**config.mk**
```make
export PLATFORM = asap7
export DESIGN_NAME = mem_user_dumper_flat
export DESIGN_NICKNAME = d
export VERILOG_FILES = /design/src/rtl/mem_user_dumper_if.sv /design/src/rtl/mem_user_dumper.sv /design/src/flat_wrapper.sv
export SDC_FILE = /design/constraint.sdc
export NUM_CORES = 1
export LEC_CHECK = 0
export ABC_AREA = 0
export BUFFER_PORTS_ARGS = -buffer_cell BUFx3_ASAP7_75t_R
export CAP_MARGIN = 20
export CORE_MARGIN = 1
export CORE_UTILIZATION = 62
export CORNER = BC
export DETAILED_ROUTE_END_ITERATION = 10
export GPL_TIMING_DRIVEN = 0
export HOLD_SLACK_MARGIN = 3.0
export PLACE_DENSITY = 0.88
export REMOVE_ABC_BUFFERS = 1
export SLEW_MARGIN = 25
export SYNTH_ARGS = -nofsm -noshare
export SYNTH_HDL_FRONTEND = slang
export SYNTH_SLANG_ARGS = --single-unit
```
**constraint.sdc**
```tcl
# times in ps, capacitances in fF
create_clock -name clk -period 630 [get_ports clk]
set_clock_uncertainty 15 [all_clocks]
set_input_delay 0 -clock clk [delete_from_list [all_inputs] [get_ports clk]]
set_output_delay 0 -clock clk [all_outputs]
set_load 3 [all_outputs]
```
**src/rtl/mem_user_dumper_if.sv**
```systemverilog
// Bundles the memory user read port, the dump request inputs and the word output stream.
// The dumper connects through master; the debug/readout side and the memory connect through slave.
interface mem_user_dumper_if #(
  parameter int ADDR_W = 6,
  parameter int DATA_W = 16
);
  logic              start;
  logic              abort;
  logic [ADDR_W-1:0] start_adr;
  logic [ADDR_W-1:0] end_adr;
  logic [ADDR_W-1:0] User_in_check;
  logic [DATA_W-1:0] User_readData;
  logic [DATA_W-1:0] dump_data;
  logic [ADDR_W-1:0] dump_adr;
  logic              dump_valid;
  logic              dump_ready;
  logic              busy;
  logic              done;
  logic [DATA_W-1:0] checksum;

  modport master (
    input  start, abort, start_adr, end_adr, User_readData, dump_ready,
    output User_in_check, dump_data, dump_adr, dump_valid, busy, done, checksum
  );

  modport slave (
    output start, abort, start_adr, end_adr, User_readData, dump_ready,
    input  User_in_check, dump_data, dump_adr, dump_valid, busy, done, checksum
  );
endinterface

```
**src/rtl/mem_user_dumper.sv**
```systemverilog
// Read-side master for the memory user inspection port: sweeps an even-aligned word range,
// presents each word on a valid/ready stream with its address and keeps a running checksum.
module mem_user_dumper #(
  parameter int ADDR_W    = 6,
  parameter int DATA_W    = 16,
  parameter int STEP      = 2,
  parameter int LAST_ADDR = 48
) (
  input logic                clk,
  input logic                reset,
  mem_user_dumper_if.master  bus
);

  typedef enum logic [1:0] {IDLE, ADDR, PRESENT, DONE} state_t;

  localparam logic [ADDR_W-1:0] LAST      = ADDR_W'(LAST_ADDR);
  localparam logic [ADDR_W-1:0] STEP_V    = ADDR_W'(STEP);
  localparam logic [ADDR_W-1:0] EVEN_MASK = {{(ADDR_W-1){1'b1}}, 1'b0};

  state_t            state;
  state_t            nextState;
  logic [ADDR_W-1:0] cur;
  logic [ADDR_W-1:0] endAdr;
  logic [ADDR_W-1:0] checkAdr;
  logic [ADDR_W-1:0] dumpAdr;
  logic [DATA_W-1:0] dumpData;
  logic [DATA_W-1:0] sum;

  logic [ADDR_W-1:0] startAligned;
  logic [ADDR_W-1:0] endAligned;
  logic [ADDR_W-1:0] endClamped;
  logic              startAccept;
  logic              handshake;
  logic              lastWord;
  logic              emptyRange;

  assign startAligned = bus.start_adr & EVEN_MASK;
  assign endAligned   = bus.end_adr & EVEN_MASK;
  assign endClamped   = (endAligned > LAST) ? LAST : endAligned;
  assign emptyRange   = startAligned > endClamped;

  // abort outranks both a fresh start and a pending handshake
  assign startAccept  = (state == IDLE) && bus.start && !bus.abort;
  assign handshake    = (state == PRESENT) && bus.dump_ready && !bus.abort;
  assign lastWord     = (cur == endAdr);

  // NOTE: nextState gets its default before the case so no path leaves it unassigned (no latch).
  always_comb begin
    nextState = state;
    unique case (state)
      IDLE:    if (bus.start && !bus.abort) nextState = emptyRange ? DONE : ADDR;
      ADDR:    nextState = PRESENT;
      PRESENT: if (bus.dump_ready) nextState = lastWord ? DONE : ADDR;
      DONE:    nextState = IDLE;
      default: nextState = IDLE;
    endcase
    if (bus.abort && state != IDLE) nextState = IDLE;
  end

  // NOTE: registers use non-blocking assignments so every flop samples pre-edge values.
  always_ff @(posedge clk or posedge reset) begin
    if (reset) state <= IDLE;
    else       state <= nextState;
  end

  always_ff @(posedge clk or posedge reset) begin
    if (reset) begin
      cur      <= '0;
      endAdr   <= '0;
      checkAdr <= '0;
      dumpAdr  <= '0;
      dumpData <= '0;
      sum      <= '0;
    end else begin
      if (startAccept) begin
        cur    <= startAligned;
        endAdr <= endClamped;
        sum    <= '0;
        // the port address only moves when a word will actually be read
        if (!emptyRange) checkAdr <= startAligned;
      end
      if (state == ADDR) begin
        dumpData <= bus.User_readData;
        dumpAdr  <= cur;
      end
      if (handshake) begin
        sum <= sum + dumpData;
        // equality is tested before stepping, so cur never runs past the clamped end
        if (!lastWord) begin
          cur      <= cur + STEP_V;
          checkAdr <= cur + STEP_V;
        end
      end
    end
  end

  assign bus.User_in_check = checkAdr;
  assign bus.dump_data     = dumpData;
  assign bus.dump_adr      = dumpAdr;
  assign bus.dump_valid    = (state == PRESENT);
  assign bus.busy          = (state != IDLE);
  assign bus.done          = (state == DONE);
  assign bus.checksum      = sum;

endmodule
```
**src/flat_wrapper.sv**
```systemverilog
// flat-port wrapper written by rule: the top's interface ports become plain ports
module mem_user_dumper_flat 
#(
  parameter int ADDR_W    = 6,
  parameter int DATA_W    = 16,
  parameter int STEP      = 2,
  parameter int LAST_ADDR = 48
)
  (clk, reset, bus_start, bus_abort, bus_start_adr, bus_end_adr, bus_User_readData, bus_dump_ready, bus_User_in_check, bus_dump_data, bus_dump_adr, bus_dump_valid, bus_busy, bus_done, bus_checksum);
  mem_user_dumper_if #(.ADDR_W(ADDR_W), .DATA_W(DATA_W)) bus_i ();
  input logic clk;
  input logic reset;
  input wire logic [$bits(bus_i.start)-1:0] bus_start;
  input wire logic [$bits(bus_i.abort)-1:0] bus_abort;
  input wire logic [$bits(bus_i.start_adr)-1:0] bus_start_adr;
  input wire logic [$bits(bus_i.end_adr)-1:0] bus_end_adr;
  input wire logic [$bits(bus_i.User_readData)-1:0] bus_User_readData;
  input wire logic [$bits(bus_i.dump_ready)-1:0] bus_dump_ready;
  output wire logic [$bits(bus_i.User_in_check)-1:0] bus_User_in_check;
  output wire logic [$bits(bus_i.dump_data)-1:0] bus_dump_data;
  output wire logic [$bits(bus_i.dump_adr)-1:0] bus_dump_adr;
  output wire logic [$bits(bus_i.dump_valid)-1:0] bus_dump_valid;
  output wire logic [$bits(bus_i.busy)-1:0] bus_busy;
  output wire logic [$bits(bus_i.done)-1:0] bus_done;
  output wire logic [$bits(bus_i.checksum)-1:0] bus_checksum;
  assign bus_i.start = bus_start;
  assign bus_i.abort = bus_abort;
  assign bus_i.start_adr = bus_start_adr;
  assign bus_i.end_adr = bus_end_adr;
  assign bus_i.User_readData = bus_User_readData;
  assign bus_i.dump_ready = bus_dump_ready;
  assign bus_User_in_check = bus_i.User_in_check;
  assign bus_dump_data = bus_i.dump_data;
  assign bus_dump_adr = bus_i.dump_adr;
  assign bus_dump_valid = bus_i.dump_valid;
  assign bus_busy = bus_i.busy;
  assign bus_done = bus_i.done;
  assign bus_checksum = bus_i.checksum;
  mem_user_dumper #(.ADDR_W(ADDR_W), .DATA_W(DATA_W), .STEP(STEP), .LAST_ADDR(LAST_ADDR)) u_core (.clk(clk), .reset(reset), .bus(bus_i));
endmodule
```
==> key figures, run 1 <==
Layout
  – Layout area overhead: 35.5%
  – Finished Layout Cells: 748
  – Fillers: 310
  – Commonest non-fill, non-tap cell in the layout: BUFx2
  – # diodes: 0
  – Storage element area: 21.6 um2
  – Layout cell share with drive strength beyond 1: 49.7%
  – Most frequent cells in the layout: BUFx2, BUFx3, INVx1
  – Final nets: 708
  – Area of the multi-input gates: 30.4 um2

Die
  – FP Rows: 35
  – Die width: 11.6 um
  – Die area: 135 um2
  – Initial Util: 63.8%
  – Core area: 90.3 um2
  – Die Span Y: 11.6 um
  – Num ports: 80

Placed design
  – Placer congestion estimate: 0.549
  – Final HPWL DP: 880 um
  – Port bufs: 77
  – Placed instance count: 605

Worst hold path
  – Hold Path Class: input port to flop
  – Worst Hold Depth: 6

Timing
  – Worst-Margin Slew: 166 ps
  – Min cycle time layout: 361 ps
  – Final setup vio count: 0
  – Max-slew violations: 0
  – Worst slew margin: 48.2%
  – Period utilisation layout: 57.3%
  – Setup TNS: 0 ps
  – Fmax: 2.77 GHz
  – Count of final hold-check violations: 0
  – RSZ-0062 raised after global routing: false

Drt
  – Vias per std cell: 7.06
  – Final ANT Viol Nets: 0
  – Vias: 5280
  – DR WL/cell: 2.08 um
  – Routed length on M2: 441 um
  – Routed M4 length: 213 um
  – Post-route DRC: 0
  – Detailed Route WL: 1560 um
  – DR WL M3: 830 um
  – Iter 0 DRT Violations: 165
  – DRT Pass-1 Iters: 4

Logic synthesis
  – Average cell area after synthesis: 0.136 um2
  – Mapped Area: 57.6 um2
  – Synth Warn #: 1
  – Seq/Total Area, Yosys: 37.5%
  – Yosys cell types: 47
  – Post-synth ARST share: 100%
  – Synth area leaders: DFFASRHQNx1, OA21x2, INVx1
  – Top cell type's share of synthesized area: 37.5%
  – Yosys top cell by area: DFFASRHQNx1
  – Post-Syn Instances: 425
  – Yosys reg bits: 57
  – Synth Flop Type: DFFASRHQNx1

CTS
  – Cts bufs inserted: 9
  – Clock tree buffer depth: 2
  – Postcts setup bufs: 0
  – Clock Pin Slew Worst Setup and Hold Paths: 23 ps
  – Clock latency on the worst-skew pair: 46 ps
  – CTS tree: done
  – Root Buffer: BUFx2
  – Post-CTS Resized: 0
  – Maximum level of the CTS H-tree: 3
  – # clock sinks: 57

Setup path
  – Worst Path Required: 658 ps
  – Worst Path Arrival: 389 ps
  – Kind of critical path: flop to flop
  – R2R Path End: u_core.cur[3]
  – Setup crit start: u_core.state[0]
  – Worst reg-to-reg path cell count: 7
  – Max FO, Critical Path: 27
  – Startpoint Class: flop
  – R2R Setup Slk: 269 ps
  – FF-to-FF Start: u_core.state[0]
  – Crit path to: u_core.cur[3]
  – Critical Path Sink Type: flop

GRT
  – Largest net degree at the start of global routing: 28
  – Gr usage total: 14.1%
  – First-pass GRT wire length: 2440 um
  – Total congestion overflow: 0
  – Vias in the first global route: 4950

Pwr
  – Maximum VDD drop: 5500 uV
  – Power per cell area: 14900 nW/um2
  – Static Leak: 44.0 nW

Run status
  – Outcome: complete, no violations

Job
  – # Max-Cap Violations: 0
cells in the mapped netlist (all sizes together) (2+ instances only):
cell / count
AO221: 8
OR2: 11
OAI22: 2
BUF: 25
FA: 2
DFFASRHQN: 57
AND2: 12
AO21: 28
AO22: 2
AND4: 10
OA211: 8
OA31: 3
AOI21: 6
XNOR2: 12
OR4: 2
NOR2: 13
NOR3: 2
OA21: 34
OAI21: 14
AO32: 5
AND3: 15
OA22: 2
INV: 69
NAND2: 19
XOR2: 16
OR3: 32
MAJ: 7
kinds of logic after synthesis:
logic type	share of synthesized area, %
fa+ha+maj	2.30
flops	37.5
other cells	0.0759
xor+xnor	7.97
compound gates	23.8
buf+inv	9.59
simple gates	18.8
through the flow:
step	power (mW)	util, %	hold slack [ps]	setup WS (ps)	area, um2
after CTS	1.14	86.2	-8.89	285	77.9
final	1.16	86.4	4.92	269	78.0
after floorplan	0.843	-	-10.1	339	57.6
after global routing	1.19	86.4	3.49	266	78.0
after global placement	0.966	73.5	4.45	297	66.4
after detailed placement	0.978	74.1	-4.31	294	66.9
worst min path at each step:
stage	startpoint	endpoint	slack, ps
global placement	bus_end_adr[4]	u_core.endAdr[4]	4
finish	bus_end_adr[4]	u_core.endAdr[4]	5
CTS	bus_end_adr[4]	u_core.endAdr[4]	-9
global route	bus_end_adr[4]	u_core.endAdr[4]	3
detailed placement	reset	u_core.bus.dump_data[15]	-4
floorplan	bus_end_adr[4]	u_core.endAdr[4]	-10
flip-flops by register name, indices dropped and copies added, names as in the netlist:
name / flops
u_core.cur: 6
u_core.bus.dump_data: 16
u_core.bus.dump_adr: 6
u_core.bus.checksum: 16
u_core.endAdr: 5
u_core.bus.User_in_check: 6
u_core.state: 2
layer usage:
| metal | share of wire (%) | global-route usage, % |
|---|---|---|
| M7 | 0 | 0 |
| M6 | 0 | 0 |
| M5 | 4.7 | 4.47 |
| M4 | 14 | 4.20 |
| M3 | 53 | 31.5 |
| M2 | 28 | 28.5 |
worst max-delay path, stage by stage (launching register included):
cell and delay [ps]:
DFFASRHQNx1 112, AND2x2 34, AND3x1 65, AND2x2 37, NOR2x1 24, AO21x1 22
AO222x2 28, BUFx2 15
power by group:
group	internal, mW	switching (mW)
logic	0.396	0.341
clock network	0.0690	0.0534
registers	0.215	0.0900
what timing repair did:
action                                  in CTS  in global routing
endpoints found under the setup margin       0                  0
hold buffers                               125                  2
endpoints found under the hold margin       93                  2
cell type report:
| type | instances | area share, % |
|---|---|---|
| multi-input combinational | 273 | 39.0 |
| inverter | 69 | 3.98 |
| sequential | 57 | 27.7 |
| tap | 70 | 2.62 |
| timing repair buffer | 206 | 21.2 |
| clock buffer | 16 | 2.37 |
| tie | 57 | 3.20 |
Power figures use the tool's default switching activity.
==> run 2, diff against run 1 <==
- CORE_UTILIZATION: 62 -> 52
- PLACE_DENSITY: 0.88 -> 0.79
- clock period: 630 -> 330 ps (I/O delays scaled with it)
==> key figures, run 2 (synthesis gave the netlist of run 1 again) <==
Pwr
  – Maximum VDD drop: 13000 uV (was 5500 uV)
  – Tot Pwr: 2.19 mW (was 1.16 mW)
  – Power share of the sequential group: 26.2% (about the same)
  – Switching Fraction: 40.7% (was 41.6%)
  – Power per cell area: 27800 nW/um2 (was 14900 nW/um2)
  – Internal power consumption: 1.30 mW (was 680 uW)
  – Static Leak: 44.5 nW (was 44.0 nW)
  – Clk pwr share: 10.6% (was 10.5%)
  – Comb power frac: 63.2% (was 63.3%)
  – Sw Pwr: 891 uW (was 484 uW)

Drt
  – DR WL M3: 691 um (was 830 um)
  – Post-route DRC: 0 (unchanged)
  – DRT Pass-1 Iters: 4 (unchanged)
  – Vias per std cell: 6.48 (was 7.06)
  – Routed length on M2: 440 um (was 441 um)
  – Final ANT Viol Nets: 0 (unchanged)
  – Vias: 4922 (was 5280)
  – Routed M4 length: 154 um (was 213 um)
  – DR WL/cell: 1.76 um (was 2.08 um)
  – Iter 0 DRT Violations: 115 (was 165)
  – Detailed Route WL: 1330 um (was 1560 um)

Die
  – Die area: 157 um2 (was 135 um2)
  – Core area: 107 um2 (was 90.3 um2)
  – Initial Util: 53.6% (was 63.8%)
  – Num ports: 80 (unchanged)
  – Die Span Y: 12.5 um (was 11.6 um)
  – FP Rows: 38 (was 35)
  – Die width: 12.5 um (was 11.6 um)

CTS
  – CTS tree: done (unchanged)
  – Clock latency on the worst-skew pair: 46 ps (about the same)
  – Cts bufs inserted: 9 (unchanged)
  – Root Buffer: BUFx2 (unchanged)
  – Clock Pin Slew Worst Setup and Hold Paths: 22 ps (was 23 ps)
  – Maximum level of the CTS H-tree: 3 (unchanged)
  – # clock sinks: 57 (unchanged)
  – Clock tree buffer depth: 2 (unchanged)

Timing
  – Setup TNS: 0 ps (unchanged)
  – Worst-Margin Slew: 148 ps (was 166 ps)
  – RSZ-0062 raised after global routing: false (unchanged)
  – Min cycle time layout: 319 ps (was 361 ps)
  – Count of final hold-check violations: 0 (unchanged)
  – Max-slew violations: 0 (unchanged)
  – Worst slew margin: 53.7% (was 48.2%)
  – Final hold slack: 5.90 ps (was 4.92 ps)
  – Period utilisation layout: 96.6% (was 57.3%)
  – Final setup vio count: 0 (unchanged)
  – Fmax: 3.14 GHz (was 2.77 GHz)

Layout
  – # diodes: 0 (unchanged)
  – Finished Layout Cells: 759 (was 748)
  – Commonest non-fill, non-tap cell in the layout: BUFx2 (unchanged)
  – Final nets: 713 (was 708)
  – Finished Cell Area: 78.8 um2 (was 78.0 um2)
  – Layout cell share with drive strength beyond 1: 50.2% (was 49.7%)
  – Layout area overhead: 36.9% (was 35.5%)
  – Most frequent cells in the layout: BUFx2, BUFx3, INVx1 (unchanged)
  – Fillers: 509 (was 310)

Job
  – # Max-Cap Violations: 0 (unchanged)

Setup path
  – Kind of critical path: flop to flop (unchanged)
  – Startpoint Class: flop (unchanged)
  – Worst Path Arrival: 346 ps (was 389 ps)
  – Max FO, Critical Path: 18 (was 27)
  – Worst Path Required: 357 ps (was 658 ps)
  – Critical Path Sink Type: flop (unchanged)

GRT
  – Largest net degree at the start of global routing: 32 (was 28)
  – First-pass GRT wire length: 2140 um (was 2440 um)
  – Vias in the first global route: 4653 (was 4950)
  – Total congestion overflow: 0 (unchanged)
  – Gr usage total: 10.7% (was 14.1%)

Worst hold path
  – Hold Path Class: input port to flop (unchanged)

Placed design
  – Port bufs: 77 (unchanged)
  – Placer congestion estimate: 0.528 (was 0.549)
  – Post-DP Area: 67.2 um2 (was 66.9 um2)
  – Final HPWL DP: 871 um (was 880 um)
  – Placed instance count: 611 (was 605)

Run status
  – Outcome: complete, no violations (unchanged)
-- run 2: final cells by class --
cell class	count	area [um2]	area share (%)
tie	57	2.49	3.16
inverter	69	3.11	3.94
tap	76	2.22	2.81
sequential	57	21.6	27.4
clock buffer	16	1.90	2.40
multi-input combinational	273	30.4	38.6
timing repair buffer	211	17.1	21.7
-- run 2: final timing paths --
| kind | startpoint | end | slack (ps) | depth (start not counted) |
|---|---|---|---|---|
| worst max register to register | u_core.state[0] | u_core.bus.checksum[6] | 11 | 6 |
| worst min-delay path | bus_start | u_core.state[1] | 6 | 6 |
| min in group asynchronous | reset | u_core.bus.dump_data[15] | 16 | 9 |
| worst max-delay path | u_core.state[0] | u_core.bus.checksum[6] | 11 | 6 |
| max in group asynchronous | reset | u_core.bus.dump_data[0] | 215 | 11 |
| worst min register to register | u_core.cur[0] | u_core.bus.User_in_check[0] | 24 | 1 |
-- run 2: worst max-delay path: stages (launching register included) --
cell and delay (ps):
DFFASRHQNx1 82, INVx1 22, OR4x1 82, AND2x2 51, INVx2 20, OAI21x1 11, AO21x1 19
-- run 2: layer usage --
layer / part of all wire (%) / GRT usage, % / vias up
M1: - / - / 1871
M2: 33 / 23.2 / 2641
M3: 52 / 22.8 / 356
M4: 12 / 3.33 / 54
M5: 3.5 / 3.20 / 0
M6: 0 / 0 / 0
M7: 0 / 0 / -
-- run 2: power groups by stage --
stage	Combinational, mW	Sequential, mW	Clock, mW
floorplan	1.05	0.563	0
global placement	1.27	0.583	0
detailed placement	1.28	0.585	0
CTS	1.38	0.574	0.232
global route	1.44	0.585	0.240
finish	1.38	0.575	0.232
-- run 2: timing repair --
| action | 4_1_cts | 5_1_grt |
|---|---|---|
| hold buffers | 127 | 4 |
| gates resized for setup | 0 | 1 |
| endpoints found under the hold margin | 92 | 5 |
| setup buffers | 1 | 0 |
| setup endpoints to repair | 13 | 6 |
-- run 2: per-stage QoR --
stage	worst slack, ps	utilization (%)
2_1_floorplan	38.6	-
3_3_place_gp	-11.9	61.9
3_5_place_dp	-11.5	62.5
4_1_cts	3.32	73.0
5_1_grt	4.25	73.3
6_report	11.4	73.3
